==> src/rtl/display_pkg.sv <==
// Shared widths and seven-segment patterns for the front-panel display driver.
package display_pkg;

  localparam int unsigned SEG_W = 7;
  localparam int unsigned BCD_W = 4;

  // Segment patterns, active-high, bit order {g,f,e,d,c,b,a}
  localparam logic [SEG_W-1:0] SEG_0     = 7'b0111111;
  localparam logic [SEG_W-1:0] SEG_1     = 7'b0000110;
  localparam logic [SEG_W-1:0] SEG_2     = 7'b1011011;
  localparam logic [SEG_W-1:0] SEG_3     = 7'b1001111;
  localparam logic [SEG_W-1:0] SEG_4     = 7'b1100110;
  localparam logic [SEG_W-1:0] SEG_5     = 7'b1101101;
  localparam logic [SEG_W-1:0] SEG_6     = 7'b1111101;
  localparam logic [SEG_W-1:0] SEG_7     = 7'b0000111;
  localparam logic [SEG_W-1:0] SEG_8     = 7'b1111111;
  localparam logic [SEG_W-1:0] SEG_9     = 7'b1101111;
  localparam logic [SEG_W-1:0] SEG_DASH  = 7'b1000000;
  localparam logic [SEG_W-1:0] SEG_BLANK = 7'b0000000;

endpackage

==> src/rtl/bcd_to_7seg.sv <==
// Combinational BCD to seven-segment decoder; non-decimal codes show a dash.
module bcd_to_7seg
  import display_pkg::*;
(
  input  logic [BCD_W-1:0] bcd_i,
  output logic [SEG_W-1:0] seg_o
);

  // Pattern lookup; 10..15 fall through to the dash so bad codes are visible
  always_comb begin
    seg_o = SEG_DASH;
    case (bcd_i)
      4'd0:    seg_o = SEG_0;
      4'd1:    seg_o = SEG_1;
      4'd2:    seg_o = SEG_2;
      4'd3:    seg_o = SEG_3;
      4'd4:    seg_o = SEG_4;
      4'd5:    seg_o = SEG_5;
      4'd6:    seg_o = SEG_6;
      4'd7:    seg_o = SEG_7;
      4'd8:    seg_o = SEG_8;
      4'd9:    seg_o = SEG_9;
      default: seg_o = SEG_DASH;
    endcase
  end

endmodule

==> src/rtl/display_7seg_scan.sv <==
// Time-multiplexed seven-segment scanner with frame-synchronous digit update,
// leading-zero blanking, per-digit blinking and selectable output polarity.
module display_7seg_scan
  import display_pkg::*;
#(
  parameter int unsigned NUM_DIGITS   = 4,
  parameter int unsigned REFRESH_DIV  = 100000,
  parameter int unsigned BLINK_FRAMES = 64,
  parameter bit          ACTIVE_LOW   = 1'b1
) (
  input  logic                          clk,
  input  logic                          rst_n,
  input  logic [BCD_W*NUM_DIGITS-1:0]   digits_i,
  input  logic                          load_i,
  input  logic                          blank_lz_i,
  input  logic                          blink_en_i,
  input  logic [NUM_DIGITS-1:0]         blink_mask_i,
  input  logic [NUM_DIGITS-1:0]         dp_mask_i,
  output logic [SEG_W-1:0]              seg_o,
  output logic                          dp_o,
  output logic [NUM_DIGITS-1:0]         an_o,
  output logic                          frame_tick_o
);

  localparam int unsigned DATA_W = BCD_W * NUM_DIGITS;
  localparam int unsigned IDX_W  = $clog2(NUM_DIGITS);
  localparam int unsigned RC_W   = $clog2(REFRESH_DIV);
  localparam int unsigned FC_W   = (BLINK_FRAMES > 1) ? $clog2(BLINK_FRAMES) : 1;

  localparam logic [IDX_W-1:0] IDX_LAST = IDX_W'(NUM_DIGITS - 1);
  localparam logic [RC_W-1:0]  RC_LAST  = RC_W'(REFRESH_DIV - 1);
  localparam logic [FC_W-1:0]  FC_LAST  = FC_W'(BLINK_FRAMES - 1);

  // Pin levels meaning "nothing lit" for the selected polarity
  localparam logic [SEG_W-1:0]      SEG_OFF = ACTIVE_LOW ? {SEG_W{1'b1}} : {SEG_W{1'b0}};
  localparam logic [NUM_DIGITS-1:0] AN_OFF  = ACTIVE_LOW ? {NUM_DIGITS{1'b1}} : {NUM_DIGITS{1'b0}};
  localparam logic                  DP_OFF  = ACTIVE_LOW;

  logic [RC_W-1:0]   refresh_cnt_q, refresh_cnt_d;
  logic [IDX_W-1:0]  idx_q, idx_d;
  logic [FC_W-1:0]   frame_cnt_q, frame_cnt_d;
  logic              blink_phase_q, blink_phase_d;
  logic [DATA_W-1:0] pending_q, pending_d;
  logic [DATA_W-1:0] active_q, active_d;
  logic              frame_tick_q, frame_tick_d;
  logic [SEG_W-1:0]  seg_q, seg_d;
  logic              dp_q, dp_d;
  logic [NUM_DIGITS-1:0] an_q, an_d;

  logic                              wrap;
  logic [NUM_DIGITS-1:0][BCD_W-1:0]  disp_digits;
  logic [BCD_W-1:0]                  cur_bcd;
  logic [SEG_W-1:0]                  dec_seg;
  logic [NUM_DIGITS-1:0]             lz_mask;
  logic                              lz_run;
  logic                              blank_cur;
  logic [SEG_W-1:0]                  seg_act;
  logic                              dp_act;
  logic [NUM_DIGITS-1:0]             an_act;

  // Refresh divider, digit index, and blink frame counter
  always_comb begin
    refresh_cnt_d = refresh_cnt_q + RC_W'(1);
    idx_d         = idx_q;
    frame_cnt_d   = frame_cnt_q;
    blink_phase_d = blink_phase_q;
    wrap          = 1'b0;
    if (refresh_cnt_q == RC_LAST) begin
      refresh_cnt_d = '0;
      if (idx_q == IDX_LAST) begin
        idx_d = '0;
        wrap  = 1'b1;
        if (frame_cnt_q == FC_LAST) begin
          frame_cnt_d   = '0;
          blink_phase_d = ~blink_phase_q;
        end else begin
          frame_cnt_d = frame_cnt_q + FC_W'(1);
        end
      end else begin
        idx_d = idx_q + IDX_W'(1);
      end
    end
  end

  assign frame_tick_d = wrap;

  // Double buffer: active only changes in the frame-tick cycle, which is also
  // the cycle that renders digit 0, so the incoming value is shown from there.
  always_comb begin
    pending_d = load_i ? digits_i : pending_q;
    active_d  = active_q;
    if (frame_tick_q) begin
      active_d = load_i ? digits_i : pending_q;
    end
  end

  assign disp_digits = active_d;
  assign cur_bcd     = disp_digits[idx_q];

  bcd_to_7seg u_dec (
    .bcd_i (cur_bcd),
    .seg_o (dec_seg)
  );

  // Leading-zero run from the top digit down; digit 0 is never part of it
  always_comb begin
    lz_run  = 1'b1;
    lz_mask = '0;
    for (int i = int'(NUM_DIGITS) - 1; i >= 1; i--) begin
      lz_run                = lz_run & (disp_digits[IDX_W'(i)] == '0);
      lz_mask[IDX_W'(i)]    = lz_run;
    end
  end

  // Per-digit blanking, decimal point and anode select, then output polarity
  always_comb begin
    blank_cur = (blank_lz_i & lz_mask[idx_q])
              | (blink_en_i & ~blink_phase_q & blink_mask_i[idx_q]);
    seg_act   = blank_cur ? SEG_BLANK : dec_seg;
    dp_act    = dp_mask_i[idx_q] & ~blank_cur;
    an_act    = {{(NUM_DIGITS-1){1'b0}}, 1'b1} << idx_q;
    seg_d     = ACTIVE_LOW ? ~seg_act : seg_act;
    dp_d      = ACTIVE_LOW ? ~dp_act  : dp_act;
    an_d      = ACTIVE_LOW ? ~an_act  : an_act;
  end

  // State and output registers
  always_ff @(posedge clk or negedge rst_n) begin
    if (!rst_n) begin
      refresh_cnt_q <= '0;
      idx_q         <= '0;
      frame_cnt_q   <= '0;
      blink_phase_q <= 1'b1;
      pending_q     <= '0;
      active_q      <= '0;
      frame_tick_q  <= 1'b0;
      seg_q         <= SEG_OFF;
      dp_q          <= DP_OFF;
      an_q          <= AN_OFF;
    end else begin
      refresh_cnt_q <= refresh_cnt_d;
      idx_q         <= idx_d;
      frame_cnt_q   <= frame_cnt_d;
      blink_phase_q <= blink_phase_d;
      pending_q     <= pending_d;
      active_q      <= active_d;
      frame_tick_q  <= frame_tick_d;
      seg_q         <= seg_d;
      dp_q          <= dp_d;
      an_q          <= an_d;
    end
  end

  assign seg_o        = seg_q;
  assign dp_o         = dp_q;
  assign an_o         = an_q;
  assign frame_tick_o = frame_tick_q;

endmodule

==> config.mk <==
export PLATFORM = ihp-sg13g2
export DESIGN_NAME = display_7seg_scan
export DESIGN_NICKNAME = d
export VERILOG_FILES = /design/src/rtl/display_pkg.sv /design/src/rtl/bcd_to_7seg.sv /design/src/rtl/display_7seg_scan.sv
export SDC_FILE = /design/constraint.sdc
export NUM_CORES = 1
export LEC_CHECK = 0
export ABC_CLOCK_PERIOD_IN_PS = 4100
export BUFFER_PORTS_ARGS = -buffer_cell sg13g2_buf_4
export CAP_MARGIN = 20
export CELL_PAD_IN_SITES_DETAIL_PLACEMENT = 0
export CELL_PAD_IN_SITES_GLOBAL_PLACEMENT = 1
export CORE_ASPECT_RATIO = 2
export CORE_MARGIN = 20
export CORE_UTILIZATION = 51
export CTS_BUF_LIST = sg13g2_buf_8 sg13g2_buf_16
export CTS_CLUSTER_SIZE = 7
export DETAILED_ROUTE_END_ITERATION = 10
export PLACE_DENSITY_LB_ADDON = 0.1
export SETUP_SLACK_MARGIN = 0.5
export SYNTH_ARGS = -nofsm -noshare
export SYNTH_HDL_FRONTEND = slang
export SYNTH_SLANG_ARGS = --single-unit
==> constraint.sdc <==
create_clock -name clk -period 4.1 [get_ports clk]
set_input_delay 0.41 -clock clk [delete_from_list [all_inputs] [get_ports clk]]
set_output_delay 0.41 -clock clk [all_outputs]
set_load 0.05 [all_outputs]
==> ihp-sg13g2_excerpts/config.mk <==
# Excerpt of ihp-sg13g2/config.mk
# A value set with ?= is a default, which the design's own settings replace.
export DONT_USE_CELLS += \
sg13g2_lgcp_1 \
sg13g2_sighold \
sg13g2_slgcp_1 \
sg13g2_dfrbp_2
export IO_PLACER_V ?= Metal2
export IO_PLACER_H ?= Metal3
export CORE_MARGIN ?= 17.5
export PLACE_DENSITY ?= 0.65
export MIN_ROUTING_LAYER    ?= Metal2
export MAX_ROUTING_LAYER    ?= Metal5
==> ihp-sg13g2_excerpts/tech.lef <==
# Excerpt of ihp-sg13g2/lef/sg13g2_tech.lef
LAYER Metal2
  TYPE ROUTING ;
  DIRECTION VERTICAL ;
  PITCH 0.48 ;
  WIDTH 0.20 ;
END Metal2
LAYER Metal3
  TYPE ROUTING ;
  DIRECTION HORIZONTAL ;
  PITCH 0.42 ;
  WIDTH 0.20 ;
END Metal3
LAYER Metal4
  TYPE ROUTING ;
  DIRECTION VERTICAL ;
  PITCH 0.48 ;
  WIDTH 0.20 ;
END Metal4
LAYER Metal5
  TYPE ROUTING ;
  DIRECTION HORIZONTAL ;
  PITCH 0.42 ;
  WIDTH 0.20 ;
END Metal5
# Excerpt of ihp-sg13g2/lef/sg13g2_stdcell.lef
SITE CoreSite
  CLASS CORE ;
  SIZE 0.48 BY 3.78 ;
END CoreSite
==> ihp-sg13g2_excerpts/setRC.tcl <==
# Excerpt of ihp-sg13g2/setRC.tcl
# Resistance in kohm and capacitance in pF, per um of wire. Final timing uses extracted values instead.
set_layer_rc -layer Metal2 -resistance 2.53519E-03 -capacitance 1.69121E-04
set_layer_rc -layer Metal3 -resistance 1.54329E-03 -capacitance 1.82832E-04
set_layer_rc -layer Metal4 -resistance 6.31424E-04 -capacitance 1.66454E-04
set_layer_rc -layer Metal5 -resistance 6.84051E-04 -capacitance 8.57431E-05
set_wire_rc -signal -resistance 2.07259E-03 -capacitance 1.73072E-04
set_wire_rc -clock -resistance 2.48603E-03 -capacitance 1.44812E-04
==> ihp-sg13g2_excerpts/cells.lib <==
/* Parts of the Liberty data used for synthesis and timing (excerpt, values as in the source).
   Cells: for some kinds of gate, the type with the most total area after synthesis (run 1). Some
   cells of the worst setup path after synthesis (run 1) are included. Delay tables are given for
   some arcs of that path, cut to the rows and columns near its slews and loads. Of an arc's
   conditions, only those that set its delay on the path are kept. The other tables are samples, cut
   to their first index points. Everything else is left out. */
/* ihp-sg13g2/lib/sg13g2_stdcell_typ_1p20V_25C.lib */
library (sg13g2_stdcell_typ_1p20V_25C) {
  delay_model : table_lookup;
  capacitive_load_unit (1,pf);
  leakage_power_unit : "1pW";
  time_unit : "1ns";
  voltage_unit : "1V";
  nom_temperature : 25;
  nom_voltage : 1.2;
  operating_conditions (sg13g2_stdcell_typ_1p20V_25C) {
    process : 1;
    temperature : 25;
    voltage : 1.2;
  }
  lu_table_template (TIMING_DELAY_7x7ds1) {
    variable_1 : input_net_transition;
    variable_2 : total_output_net_capacitance;
  }
  power_lut_template (passive_POWER_7x1ds1) {
    variable_1 : input_transition_time;
  }
  cell (sg13g2_a21oi_1) {
    area : 9.072;
    cell_leakage_power : 114.477;
    pin (Y) {
      direction : "output";
      function : "!((A1*A2)+B1)";
      timing () {
        related_pin : "A2";
        timing_sense : negative_unate;
        timing_type : combinational;
        cell_rise (TIMING_DELAY_7x7ds1) {
          index_1 ("0.0186, 0.0966");
          index_2 ("0.001, 0.0234");
          values ( \
            "0.0549455, 0.186451", \
            "0.0831245, 0.219637" \
          );
        }
      }
    }
    pin (A1) {
      direction : "input";
      capacitance : 0.00301392;
    }
    pin (A2) {
      direction : "input";
      capacitance : 0.00304949;
    }
    pin (B1) {
      direction : "input";
      capacitance : 0.00287829;
    }
  }
  cell (sg13g2_buf_4) {
    area : 14.5152;
    pin (X) {
      direction : "output";
      function : "A";
      timing () {
        related_pin : "A";
        timing_sense : positive_unate;
        timing_type : combinational;
        cell_rise (TIMING_DELAY_7x7ds1) {
          index_1 ("0.0186, 0.0966");
          index_2 ("0.001, 0.0936");
          values ( \
            "0.0708627, 0.146472", \
            "0.112562, 0.189354" \
          );
        }
      }
    }
    pin (A) {
      direction : "input";
      capacitance : 0.00370215;
    }
  }
  cell (sg13g2_buf_8) {
    area : 23.5872;
    pin (X) {
      direction : "output";
      function : "A";
      timing () {
        related_pin : "A";
        timing_sense : positive_unate;
        timing_type : combinational;
        cell_rise (TIMING_DELAY_7x7ds1) {
          index_1 ("0.0186, 0.0966");
          index_2 ("0.001, 0.1872, 0.312");
          values ( \
            "0.0558704, 0.128711, 0.172578", \
            "0.0936785, 0.167695, 0.211413" \
          );
        }
      }
    }
    pin (A) {
      direction : "input";
      capacitance : 0.00856578;
    }
  }
  cell (sg13g2_dfrbpq_1) {
    area : 48.9888;
    cell_leakage_power : 510.516;
    pin (Q) {
      direction : "output";
      function : "IQ";
    }
    pin (CLK) {
      direction : "input";
      capacitance : 0.00276968;
      internal_power () {
        rise_power (passive_POWER_7x1ds1) {
          index_1 ("0.0186, 0.0966, 0.174");
          values ( \
            "0.0110468, 0.0106605, 0.0106869" \
          );
        }
      }
    }
    pin (D) {
      direction : "input";
      capacitance : 0.00141962;
    }
    pin (RESET_B) {
      direction : "input";
      capacitance : 0.00508666;
    }
    ff (IQ,IQN) {
      clear : "RESET_B'";
      clocked_on : "CLK";
      next_state : "D";
    }
  }
  cell (sg13g2_mux2_1) {
    area : 18.144;
    cell_leakage_power : 246.339;
    pin (X) {
      direction : "output";
      function : "(!S*A0)+(S*A1)";
      timing () {
        related_pin : "S";
        timing_sense : negative_unate;
        timing_type : combinational;
        when : "(A0 * !A1)";
        cell_fall (TIMING_DELAY_7x7ds1) {
          index_1 ("0.0186, 0.0966, 0.174");
          index_2 ("0.001, 0.0234, 0.039");
          values ( \
            "0.138607, 0.204684, 0.240811", \
            "0.171992, 0.237997, 0.274246", \
            "0.193266, 0.259153, 0.295551" \
          );
        }
      }
    }
    pin (A0) {
      direction : "input";
      capacitance : 0.00278055;
    }
    pin (A1) {
      direction : "input";
      capacitance : 0.00288461;
    }
    pin (S) {
      direction : "input";
      capacitance : 0.00505031;
    }
  }
  cell (sg13g2_mux4_1) {
    area : 38.1024;
    pin (X) {
      direction : "output";
      function : "(A0*(!S0*!S1))+(A1*(S0*!S1))+(A2*(!S0*S1))+(A3*(S0*S1))";
      timing () {
        related_pin : "A0";
        timing_sense : positive_unate;
        timing_type : combinational;
        cell_rise (TIMING_DELAY_7x7ds1) {
          index_1 ("0.0186, 0.0966");
          index_2 ("0.0234, 0.039");
          values ( \
            "0.217175, 0.262142", \
            "0.250263, 0.295247" \
          );
        }
      }
    }
    pin (A0) {
      direction : "input";
      capacitance : 0.0027824;
    }
    pin (A1) {
      direction : "input";
      capacitance : 0.00275974;
    }
    pin (A2) {
      direction : "input";
      capacitance : 0.00278105;
    }
    pin (A3) {
      direction : "input";
      capacitance : 0.00284281;
    }
    pin (S0) {
      direction : "input";
      capacitance : 0.00824878;
    }
    pin (S1) {
      direction : "input";
      capacitance : 0.00501805;
    }
  }
  cell (sg13g2_nand2_1) {
    area : 7.2576;
    pin (Y) {
      direction : "output";
      function : "!(A*B)";
      timing () {
        related_pin : "B";
        timing_sense : negative_unate;
        timing_type : combinational;
        cell_fall (TIMING_DELAY_7x7ds1) {
          index_1 ("0.0966, 0.174, 0.3294");
          index_2 ("0.001, 0.0234");
          values ( \
            "0.0596944, 0.16506", \
            "0.0739712, 0.196359", \
            "0.0923331, 0.247586" \
          );
        }
      }
    }
    pin (A) {
      direction : "input";
      capacitance : 0.00288593;
    }
    pin (B) {
      direction : "input";
      capacitance : 0.00297812;
    }
  }
  cell (sg13g2_nand2b_1) {
    area : 9.072;
    pin (Y) {
      direction : "output";
      function : "!(!A_N*B)";
      timing () {
        related_pin : "A_N";
        timing_sense : positive_unate;
        timing_type : combinational;
        cell_fall (TIMING_DELAY_7x7ds1) {
          index_1 ("0.0186, 0.0966");
          index_2 ("0.001, 0.0234");
          values ( \
            "0.0626503, 0.158686", \
            "0.0948581, 0.191487" \
          );
        }
      }
    }
    pin (A_N) {
      direction : "input";
      capacitance : 0.00224218;
    }
    pin (B) {
      direction : "input";
      capacitance : 0.00302537;
    }
  }
  cell (sg13g2_xnor2_1) {
    area : 14.5152;
    cell_leakage_power : 194.767;
    pin (Y) {
      direction : "output";
      function : "!(A^B)";
    }
    pin (A) {
      direction : "input";
      capacitance : 0.00562179;
    }
    pin (B) {
      direction : "input";
      capacitance : 0.00508831;
    }
  }
}
# [Word-level counts from Yosys, hierarchy flattened]
# Memories as Yosys holds them, arrays and structs flattened.
# Cells that the tools add are included.
[classes] order_cmp=1 reduce_logical=2 bitwise=10 muxes=16 n_eq_ne=3 shifts=1 add_sub_neg=3
[ops] op="$mux W16" count=2
[ops] op="$add A17 B1 Y17 const B" count=1
[ops] op="$eq A17 B17 Y1 const B" count=1
[ops] op="$mux W17" count=1
[ops] op="$bmux W4 S2" count=1
[ops] op="$mux W7" count=1
[ops] op="$not A7 Y7" count=1
[ops] op="$add A6 B1 Y6 const B" count=1
[ops] op="$bmux W1 S2" count=3
[ops] op="$eq A6 B6 Y1 const B" count=1
[ops] op="$mux W6" count=1
[ops] op="$mux W1" count=5
[ops] op="$and A1 B1 Y1" count=4
[ops] op="$mux W4" count=1
[ops] op="$not A4 Y4" count=1
[ops] op="$shl A1 B2 Y4 const A" count=1
[ops] op="$lt A2 B3 Y1 const B" count=1
[ops] op="$not A1 Y1" count=3
[ops] op="$reduce_and A3 Y1" count=1
[ops] op="$add A2 B1 Y2 const B" count=1
[ops] op="$eq A2 B2 Y1 const B" count=1
[ops] op="$mux W2" count=1
[ops] op="$reduce_and A2 Y1" count=1
[ops] op="$or A1 B1 Y1" count=1
[word_totals] in_bits=29 reg_bits=71 memories=1 romBits=112
[mem_list] name="(no name shown)" depth=16 width=7 read_ports=1 rd_ports_with_merged_regs=0 write_ports=0 line="bcd_to_7seg.sv:12" rtl="case (bcd_i)"

# [Logic depth before layout (Yosys ltp)]
# Gate-level depths: netlist (run 1).
[logic_depth] ltp_word=7 mapped_depth=9 depth_no_buf=6

# [Modules after synthesis]
# A second synthesis (run 1) with hierarchy kept.
[hier_totals] hier_cells=255 hier_area_um2=5669.7
[modules_own_cells] mod="display_7seg_scan" cells_each=233 area_per_inst_um2=5462.9 n_inst=1
[modules_own_cells] mod="bcd_to_7seg" cells_each=22 area_per_inst_um2=206.8 n_inst=1

# [Least setup slack after synthesis (run 1)]
# Ideal clock, no wire load.
[synth_timing] path_type="input to register" start="input load_i" end="register seg_q[0] (netlist: seg_o[0])" t_required_ns=3.976 path_slack_ns=2.572 t_arrival_ns=1.404 path_stages=8 path_buffers=2 path_cell_list="buf_4 buf_8 mux2_1 a21oi_1 mux4_1 nand2_1 nand2b_1 a21oi_1"
[synth_between] elab_chain_cells=7
[synth_rtl] item="start: declaration" line="display_7seg_scan.sv:14" rtl="input logic load_i,"
[synth_rtl] item="$mux W16" line="display_7seg_scan.sv:93" rtl="active_d = load_i ? digits_i : pending_q;"
[synth_rtl] item="$mux W16" line="display_7seg_scan.sv:92" rtl="if (frame_tick_q) begin"
[synth_rtl] item="$bmux W4 S2" line="display_7seg_scan.sv:98" rtl="assign cur_bcd = disp_digits[idx_q];"
[synth_rtl] item="$mux W4 (implied by the code)" line="display_7seg_scan.sv:98"
[synth_rtl] item="$mem_v2 Z16 W7"
[synth_rtl] item="$mux W7" line="display_7seg_scan.sv:119" rtl="seg_act = blank_cur ? SEG_BLANK : dec_seg;"
[synth_rtl] item="$not A7 Y7" line="display_7seg_scan.sv:122" rtl="seg_d = ACTIVE_LOW ? ~seg_act : seg_act;"
[synth_rtl] item="end signal: assignment" line="display_7seg_scan.sv:148" rtl="seg_q <= seg_d;"
[synth_rtl] item="end: declaration" line="display_7seg_scan.sv:46" rtl="logic [SEG_W-1:0] seg_q, seg_d;"
# Every way passes these cells. The select of a mux whose other input is x is not followed.
# A chain may end at the register's enable or synchronous reset.

# [Worst setup path in the final report (run 1)]
[layout_timing] start="register frame_tick_q (netlist: frame_tick_o)" end="register seg_q[4] (netlist: seg_o[4])"
[layout_between] elab_chain_cells=6
[layout_rtl] item="start: declaration" line="display_7seg_scan.sv:45" rtl="logic frame_tick_q, frame_tick_d;"
[layout_rtl] item="start signal: assignment" line="display_7seg_scan.sv:147" rtl="frame_tick_q <= frame_tick_d;"
[layout_rtl] item="$mux W16" line="display_7seg_scan.sv:92"
[layout_rtl] item="$bmux W4 S2" line="display_7seg_scan.sv:98"
[layout_rtl] item="$mux W4 (implied by the code)" line="display_7seg_scan.sv:98"
[layout_rtl] item="$mem_v2 Z16 W7"
[layout_rtl] item="$mux W7" line="display_7seg_scan.sv:119"
[layout_rtl] item="$not A7 Y7" line="display_7seg_scan.sv:122"
# Every way passes these cells. The select of a mux whose other input is x is not followed.

# [Use of the excerpt's cells after synthesis (run 1)]
[synth_cells_by_type] cell_type="dfrbpq_1" count=71 area_um2=3478.2
[synth_cells_by_type] cell_type="mux2_1" count=18 area_um2=326.6
[synth_cells_by_type] cell_type="xnor2_1" count=17 area_um2=246.8
[synth_cells_by_type] cell_type="mux4_1" count=6 area_um2=228.6
[synth_cells_by_type] cell_type="a21oi_1" count=22 area_um2=199.6
[synth_cells_by_type] cell_type="nand2_1" count=17 area_um2=123.4
[synth_cells_by_type] cell_type="nand2b_1" count=4 area_um2=36.3
[synth_cells_by_type] cell_type="buf_8" count=1 area_um2=23.6
[synth_cells_by_type] cell_type="buf_4" count=1 area_um2=14.5
[synth_cells_by_type] cell_type="types not in the excerpt (16)" count=112 area_um2=948.9
[synth_cells_by_type] cell_type="total" count=269 area_um2=5626.5

# [Worst setup path after synthesis (run 1), arc by arc]
# Ideal clock, no wire load.
[synth_launch] path_type="input to register" input_arrival_ns=0.4100
[synth_path_arcs] cell_type="buf_4" pins="A -> X" edges="rise -> rise" in_slew_ns=0.0000 fanout=7 output_load_pF=0.0393 cell_delay_ns=0.0921
[synth_path_arcs] cell_type="buf_8" pins="A -> X" edges="rise -> rise" in_slew_ns=0.0549 fanout=10 output_load_pF=0.0510 cell_delay_ns=0.0932
[synth_path_arcs] cell_type="mux2_1" pins="S -> X" edges="rise -> fall" in_slew_ns=0.0399 fanout=2 output_load_pF=0.0044 cell_delay_ns=0.1579
[synth_path_arcs] cell_type="a21oi_1" pins="A2 -> Y" edges="fall -> rise" in_slew_ns=0.0391 fanout=2 output_load_pF=0.0058 cell_delay_ns=0.0905
[synth_path_arcs] cell_type="mux4_1" pins="A0 -> X" edges="rise -> rise" in_slew_ns=0.0757 fanout=8 output_load_pF=0.0239 cell_delay_ns=0.2429
[synth_path_arcs] cell_type="nand2_1" pins="B -> Y" edges="rise -> fall" in_slew_ns=0.1165 fanout=4 output_load_pF=0.0112 cell_delay_ns=0.1135
[synth_path_arcs] cell_type="nand2b_1" pins="A_N -> Y" edges="fall -> fall" in_slew_ns=0.0942 fanout=3 output_load_pF=0.0091 cell_delay_ns=0.1288
[synth_path_arcs] cell_type="a21oi_1" pins="A2 -> Y" edges="fall -> rise" in_slew_ns=0.0680 fanout=1 output_load_pF=0.0014 cell_delay_ns=0.0753
[synth_path_end] t_arrival_ns=1.4040 t_required_ns=3.9757 path_slack_ns=2.5718

==> results of run 1 <==
worst max-delay path by stage:
stage / end / start / cells after the start
6_report: seg_o[4] / frame_tick_o / 10
5_1_grt: seg_o[4] / frame_tick_o / 10
4_1_cts: seg_o[4] / frame_tick_o / 10
3_5_place_dp: seg_o[0] / load_i / 8
3_3_place_gp: seg_o[0] / load_i / 8
2_1_floorplan: seg_o[0] / load_i / 8
placed cells by master (no fill, tap or decap), types with 3 or more instances in the layout:
cell type / count
nand4_1: 3
a21oi_1: 22
and2_1: 6
and3_1: 3
dfrbpq_1: 71
xor2_1: 9
xnor2_1: 17
nand2b_1: 4
nand2_1: 17
mux4_1: 6
or2_1: 4
nor2_1: 11
buf_16: 16
buf_4: 40
o21ai_1: 5
nand3_1: 4
nor2b_1: 18
buf_1: 22
inv_1: 45
mux2_1: 18
metal layers:
metal / global-route usage / vias to the layer above
Metal1: - / 1081
Metal2: 0.165 / 789
Metal3: 0.0680 / 10
Metal4: 0 / 0
Metal5: 0 / -
kinds of logic after synthesis:
kind of cell | Yosys count
muxes | 24
DFF | 71
AOI/OAI and AO/OA | 27
and+or+nand+nor | 74
xor gates and xnor gates | 26
buffers and inverters | 47
power by group:
| group | total [uW] | internal, uW | switching, uW |
|---|---|---|---|
| Clock | 820 | 589 | 231 |
| Combinational | 43.0 | 24.4 | 18.5 |
| Sequential | 940 | 937 | 2.33 |
area by class of cell:
class                           instances  share of cell area
Clock inverter                          9             0.00694
Sequential cell                        71               0.493
Multi-Input combinational cell        151               0.261
Inverter                               36              0.0278
Clock buffer                           17               0.106
Timing Repair Buffer                   62               0.105
worst reg2reg max path: stages, from the launching register on:
cell      delay [ps]
dfrbpq_1         230
buf_1            130
buf_1            140
buf_1            170
buf_1            160
nor2b_1           50
a21oi_1          100
mux4_1           220
buf_1            160
mux2_1           130
and3_1           110
metrics by stage:
stage                     power [uW]   util  std cells
after floorplan                  964      -        269
after global placement           990  0.589        320
after detailed placement         991  0.589        320
after CTS                       1820  0.665        346
after global routing            1840  0.665        346
final                           1800  0.665        346
sequential cells by signal, summed over array words and instances, names as in the netlist:
name	cells
seg_o	7
dp_o	1
blink_phase_q	1
idx_q	2
active_q	16
frame_cnt_q	6
refresh_cnt_q	17
pending_q	16
frame_tick_o	1
an_o	4
==> reports/results.ini, run 1 <==
[outcome]
outcome = finished, violations left
violations = fanout limit

[timing]
fmax_ghz = 0.583
rsz0062_at_grt = no
setup_viol = 0
min_period_ps = 1710
setup_tns_ps = 0
drv_fanout = 1
hold_ws_ps = 277
worst_pin_slew_ps = 294
post-route-period-util = 0.418
hold_viol_final = 0
maxSlewViolCount = 0
skew_ps = 5.87
slew-limit-headroom = 0.883
fin_ws_ps = 2390

[logic_synthesis]
synth_comb_area_leader = simple AND/OR/NAND/NOR gates
synthMuxAreaShare = 0.0987
avgSynthCellArea_um2 = 20.9
ys.flop_type = dfrbpq_1
synthTopCellsByArea = dfrbpq_1 62%, mux2_1 5.8%, xnor2_1 4.4%, mux4_1 4.1%, a21oi_1 3.5%
syn_area_um2 = 5630
synth_cell_types = 25
synthXorXnorAreaFrac = 0.0671
syn-instance-count = 269
synth_top_area_frac = 0.618
synth_top_area_cell = dfrbpq_1
yosysSeqAreaShare = 0.618
synth_seq_cells = 71
synth_common_cells = 71 x dfrbpq_1, 36 x inv_1, 22 x a21oi_1
synth.most_common_cell = dfrbpq_1
synth_nets = 298
synth-compound-area-share = 0.0435
synthSimpleGateAreaFrac = 0.118
yosys_warnings = 1

[setup_path]
reg2reg_to = seg_o[4]
crit_buf_inv = 5
path_max_fanout = 7
start_kind = register
cp_slowest_stage_delay_ps = 230
cp.arrival_ps = 1890
r2r-start = frame_tick_o
rrSetupSlack_ps = 2390
rr_worst_depth = 10
worstSetupPathType = register to register
end_kind = register
crit_top_cell = buf_1
critical_path.top_delay_family = buffers and inverters
crit_chain = buf_1 > buf_1 > buf_1 > buf_1 > nor2b_1 > a21oi_1 > mux4_1 > buf_1 > mux2_1 > and3_1
critPathRequiredTime_ps = 4280
cp_slowest_cell = dfrbpq_1

[global_routing]
gr-total-overflow = 0
grt_max_degree = 17
grt_pass1_vias = 1958
antenna_found_initial = 0
track_usage = 0.0559
grt_pass1_wl_um = 12600

[hold_path]
hold-path-cell-count = 1
min_to = frame_cnt_q[1]
min_from = frame_cnt_q[1]
hold_path_class = register to register

[floorplanning]
start_util = 0.530
boundaryPins = 42
fp.dieH_um = 189
die_x_um = 114
core_um2 = 10600
die-area_um2 = 21500
row_count = 38
tapCellCount = 0

[final_layout]
fillers = 516
nNetsFinal = 368
multi_input_area_um2 = 1840
seq_area_um2 = 3480
design_area_um2 = 7060
drive_above_1_share = 0.173
syn_to_final_growth_pct = 25.4
antennaDiodeCount = 0

[power_and_ir_drop]
power.density_nw_per_um2 = 256
peakVddDrop_mv = 2.41
p_leak_uw = 0.276

[clock_tree]
cts_tree = done
clock_sinks = 71
clock_latency_ps = 300
cts_buffer_depth = 2
path_clk_slew_ps = 30
cts_resized = 0
ctsHoldBuffers = 0
post-cts-setup-buffers = 0
cts_root_buf = buf_8
htreeDepth = 4
cts-buffers-inserted = 17

[route]
wl_metal4_um = 72
drc = 0
drt-total-wl_um = 7990
dr_total_vias = 1880
drt_iter0_drc = 72
viasPerCell = 5.43
wl_per_cell_um = 23.1
detail-route-antenna-nets = 0
dr.pass1.iters = 4
dr_wl_metal3_um = 2790
top_layer = Metal4
wl_metal2_um = 5130

[place]
dpl_cell_area_um2 = 6260
place_hpwl_um = 6050
gp_congestion = 0.469
pre_cts_slack_ps = 2200
port_buffers = 40

[run]
maxCapViolations = 0

No activity file was read; power rests on OpenSTA's default activity.
==> run 2, diff against run 1 <==
- ABC_CLOCK_PERIOD_IN_PS: 4100 -> 1750
- CORE_UTILIZATION: 51 -> 47
- clock period: 4.1 -> 1.75 ns (I/O delays scaled with it)
==> run 2 against run 1 <==
  * The run still ends with fanout limit unresolved
  * Wire length up 10%
  * Die area grew 6.1%
  * Final area grew 7.7%
  * Global-route usage up 0.12 points
  * Critical path type unchanged
  * Count of clock-buffer cells in the layout unchanged
  * Sequential share of layout area shrank 3.4 points
  * Cell count rose by 12%
  * Critical path depth shrank 2
  * Utilization down 0.99 points
  * Total power increased by 140%
==> reports/results.ini, run 2 (synthesized netlist as in run 1, its figures left out) <==
[outcome]
outcome = finished, violations left
violations = fanout limit

[route]
viasPerCell = 5.31
drt_iter0_drc = 107
detail-route-antenna-nets = 0
dr.pass1.iters = 4
drc = 0
dr_total_vias = 2055
drt-total-wl_um = 8810
wl_per_cell_um = 22.8

[place]
port_buffers = 40
pre_cts_slack_ps = 213
place_hpwl_um = 6420
gp_congestion = 0.489
dp_cells = 323

[power_and_ir_drop]
power.density_nw_per_um2 = 561
peakVddDrop_mv = 6.27
p_leak_uw = 0.311

[setup_path]
r2r-start = frame_tick_o
end_kind = register
reg2reg_to = seg_o[0]
start_kind = register
rr_worst_depth = 8
rrSetupSlack_ps = 480
worstSetupPathType = register to register
path_max_fanout = 8
cp.arrival_ps = 1430
critPathRequiredTime_ps = 1910

[global_routing]
track_usage = 0.0571
gr-total-overflow = 0
grt_max_degree = 17
antenna_found_initial = 0
grt_pass1_vias = 2077
grt_pass1_wl_um = 13800

[clock_tree]
htreeDepth = 4
path_clk_slew_ps = 30
cts_buffer_depth = 2
cts_tree = done
clock_sinks = 71
clock_latency_ps = 300
cts_root_buf = buf_8
cts-buffers-inserted = 17
ctsHoldBuffers = 0

[final_layout]
layout_common_cells = 63 x dfrbpq_1, 49 x inv_1, 43 x buf_4
largestRegisters = refresh_cnt_q: 17 flops, active_q: 16 flops, pending_q: 16 flops
largest_reg_flops = 17
antennaDiodeCount = 0
final_common_cell = dfrbpq_1
drive_above_1_share = 0.295
syn_to_final_growth_pct = 35.1
regMostFlops = refresh_cnt_q
nNetsFinal = 404
final_cells = 387

[floorplanning]
die-area_um2 = 22900
die_x_um = 117
row_count = 40
core_um2 = 11600
boundaryPins = 42
tapCellCount = 0
fp.dieH_um = 195
start_util = 0.485

[timing]
post-route-period-util = 0.724
setup_tns_ps = 0
setup_viol = 0
maxSlewViolCount = 0
skew_ps = 6.87
drv_fanout = 1
min_period_ps = 1270
rsz0062_at_grt = yes
fin_ws_ps = 483
worst_pin_slew_ps = 224
slew-limit-headroom = 0.911
hold_viol_final = 0
fmax_ghz = 0.790

[run]
maxCapViolations = 0

[hold_path]
hold_path_class = input pin to async pin

==> run 2: changes by cell type in the layout (fill, tap and decap cells not counted), moves of 5 or more <==
cell,before,now
dfrbpq_1,71,63
buf_1,22,39
dfrbpq_2,0,8
buf_8,1,6
buf_2,0,11
a21oi_1,22,11
nor2b_2,0,6
nor2b_1,18,12
a21oi_2,0,11
==> run 2: layout make-up <==
class | instances | area (um2)
clock buffers | 17 | 749
fillers | 570 | 4010
flip-flops and latches | 71 | 3490
clock inverters | 14 | 76.2
inverters | 36 | 198
multi-input cells | 151 | 1960
repair buffers | 98 | 1120
==> run 2: how the worst max path moves through the flow <==
stage / from / endpoint / slack [ps]
global route: refresh_cnt_q[2] / refresh_cnt_q[15] / 400
finish: frame_tick_o / seg_o[0] / 480
CTS: refresh_cnt_q[3] / refresh_cnt_q[16] / 470
global placement: load_i / seg_o[0] / 250
detailed placement: load_i / seg_o[0] / 210
floorplan: refresh_cnt_q[0] / refresh_cnt_q[16] / 480
==> run 2: through the flow <==
step / instance area (um2) / power (uW) / util / hold WS, ps
after detailed placement: 6290 / 2320 / 0.542 / 269
after global placement: 6290 / 2320 / 0.542 / 267
after global routing: 7600 / 4380 / 0.655 / 58.3
final: 7600 / 4260 / 0.655 / 74.3
after CTS: 7330 / 4290 / 0.631 / 55.7
after floorplan: 5660 / 2260 / - / 252
==> run 2: critical path: stages, from the launching register on <==
cell and delay, ps:
dfrbpq_2 250, buf_8 120, nor2b_2 30, a21oi_2 80, mux4_1 260, buf_1 110
nand2_2 60, nand2b_2 140, a21oi_1 80
==> run 2: power by group <==
group	total (uW)	internal, uW	switching [uW]
clock network	1950	1390	563
registers	2200	2200	5.24
logic	106	58.6	46.9
total	4260	3650	615
==> run 2: per-layer routing <==
layer,global-route usage,vias up,wire length (um)
Metal1,-,1160,-
Metal2,0.170,875,5670
Metal3,0.0706,20,3030
Metal4,0,0,108
Metal5,0,-,0
==> run 2: repair_timing <==
action / 4_1_cts / 5_1_grt
setup buffers: 16 / 17
pin swaps: 6 / 19
gates resized for setup: 17 / 33
cloned: 0 / 0
endpoints found under the setup margin: 20 / 18
==> run 3, diff against run 2 <==
- ABC_CLOCK_PERIOD_IN_PS: 1750 -> 1200
- clock period: 1.75 -> 1.2 ns (I/O delays scaled with it)
==> run 3 against run 2 <==
  * The run ends with fanout limit, setup timing unresolved
  * Sequential power grew 46%
  * Via count up 7.6%
  * Count of clock-buffer cells in the layout is the same
  * Cell count up 14%
  * Total power grew 46%
  * Flip-flop and latch count stayed put
  * Worst hold slack worse by 34 ps
  * Clock skew is 5.7 ps higher
  * Die area unchanged
  * Global-route usage grew 0.18 points
==> reports/results.ini, run 3 (synthesized netlist as in run 1, its figures left out) <==
[outcome]
outcome = finished, violations left
violations = fanout limit, setup timing

[clock_tree]
htreeDepth = 4
cts_root_buf = buf_8
clock_sinks = 71
cts-buffers-inserted = 17
path_clk_slew_ps = 30
clock_latency_ps = 300
cts_buffer_depth = 2
ctsHoldBuffers = 0
cts_tree = done

[global_routing]
antenna_found_initial = 0
grt_pass1_wl_um = 14500
track_usage = 0.0588
grt_max_degree = 17
gr-total-overflow = 0
grt_pass1_vias = 2254

[floorplanning]
die-area_um2 = 22900
tapCellCount = 0
die_x_um = 117
row_count = 40
boundaryPins = 42
start_util = 0.485
core_um2 = 11600
fp.dieH_um = 195

[timing]
post-route-period-util = 1.04
min_period_ps = 1250
rsz0062_at_grt = yes
setup_viol = 9
worst_pin_slew_ps = 225
maxSlewViolCount = 0
skew_ps = 12.6
fin_ws_ps = -53.5
hold_viol_final = 0
fmax_ghz = 0.798
drv_fanout = 1
slew-limit-headroom = 0.910

[power_and_ir_drop]
p_comb_frac = 0.027
power.share.clock = 0.457
power.density_nw_per_um2 = 729
p_leak_uw = 0.282
power.share.switching = 0.145
peakVddDrop_mv = 6.64
intPower_uw = 5330
p_switching_uw = 902
sequentialPowerShare = 0.516

[final_layout]
final_util = 0.736
antennaDiodeCount = 0
final_common_cell = buf_1
nNetsFinal = 457
layout_common_cells = 77 x buf_1, 64 x dfrbpq_1, 37 x inv_1
syn_to_final_growth_pct = 52.0
largest_reg_flops = 17
design_area_um2 = 8550
regMostFlops = refresh_cnt_q
drive_above_1_share = 0.381
largestRegisters = refresh_cnt_q: 17 flops, active_q: 16 flops, pending_q: 16 flops
final_cells = 441

[setup_path]
cp_slowest_cell = dfrbpq_2
end_kind = register
cp.arrival_ps = 1430
crit_top_cell = nand4_1
cp_slowest_stage_delay_ps = 180
worstSetupPathType = register to register
critical_path.top_delay_family = simple AND/OR/NAND/NOR gates
crit_buf_inv = 4
crit_chain = nand4_1 > buf_2 > buf_1 > buf_8 > nor2_2 > nand4_1 > buf_4 > nor3_2 > nand3_1 > xnor2_1
start_kind = register
critPathRequiredTime_ps = 1380
path_max_fanout = 3

[place]
dp_cells = 372
gp_congestion = 0.487
place_hpwl_um = 6570
port_buffers = 40
dpl_cell_area_um2 = 6830

[route]
drt-total-wl_um = 9420
dr_total_vias = 2211
dr.pass1.iters = 4
drt_iter0_drc = 88
wl_per_cell_um = 21.4
viasPerCell = 5.01
detail-route-antenna-nets = 0
drc = 0

[hold_path]
hold_path_class = input pin to async pin

[run]
maxCapViolations = 0

==> run 3: cell types whose count changed in the layout (fill, tap and decap cells not counted), moves of 7 or more <==
cell and change:
inv_1 -12, buf_4 -11, nor2b_1 -10, nand2_1 -7, inv_2 +13, a21oi_1 -9
buf_8 +24, a21oi_2 +9, nand2_2 +7, buf_1 +38, nor2b_2 +10
==> run 3: cell type report <==
class	count	area, um2
clock buffers	17	749
clock inverters	15	81.6
fillers	468	3060
inverters	36	221
multi-input cells	151	2070
flip-flops and latches	71	3490
repair buffers	151	1930
==> run 3: worst paths after layout <==
check                            startpoint           endpoint  slack, ps  cells after the start
max in group asynchronous             rst_n       pending_q[7]        730                      3
setup / recovery           refresh_cnt_q[1]      blink_phase_q        -50                     10
min in group clk                digits_i[1]       pending_q[1]         50                      2
hold / removal                        rst_n  refresh_cnt_q[12]         40                      1
setup reg to reg           refresh_cnt_q[1]      blink_phase_q        -50                     10
hold reg to reg               blink_phase_q      blink_phase_q        270                      1
==> run 3: per-layer routing <==
metal,global-route usage,up-vias,routed length [um]
Metal5,0,-,0
Metal4,0,0,135
Metal3,0.0734,21,3130
Metal2,0.175,924,6160
Metal1,-,1266,-
==> run 3: timing repair <==
| item | in CTS | in global routing |
|---|---|---|
| gates cloned | 0 | 0 |
| hold endpoints to repair | 0 | 0 |
| resized for setup | 77 | 27 |
| endpoints found under the setup margin | 58 | 61 |
| pin swaps | 16 | 13 |
| setup buffers | 25 | 12 |
==> run 3: power by group through the flow <==
stage / Clock [uW] / Combinational, uW / Sequential [uW]
floorplan: 0 / 65.2 / 3240
global placement: 0 / 163 / 3240
detailed placement: 0 / 166 / 3240
CTS: 2890 / 172 / 3210
global route: 2990 / 185 / 3210
finish: 2850 / 170 / 3210
==> run 3: worst register-to-register path, stage by stage, from the launching register on <==
cell      delay [ps]
dfrbpq_2         180
nand4_1          110
buf_2            110
buf_1             90
buf_8             80
nor2_2            50
nand4_1          100
buf_4            110
nor3_2           100
nand3_1          110
xnor2_1          110
==> run 3: metrics by stage <==
step           TNS, ps  hold WS (ps)  setup slack [ps]  power, uW
2_1_floorplan     -115           217             -65.9       3300
3_3_place_gp     -1110           265             -97.2       3400
3_5_place_dp     -1490           272              -133       3400
4_1_cts          -18.6          39.1             -16.1       6270
5_1_grt          -1270          26.3              -105       6390
6_report          -199          40.4             -53.5       6230
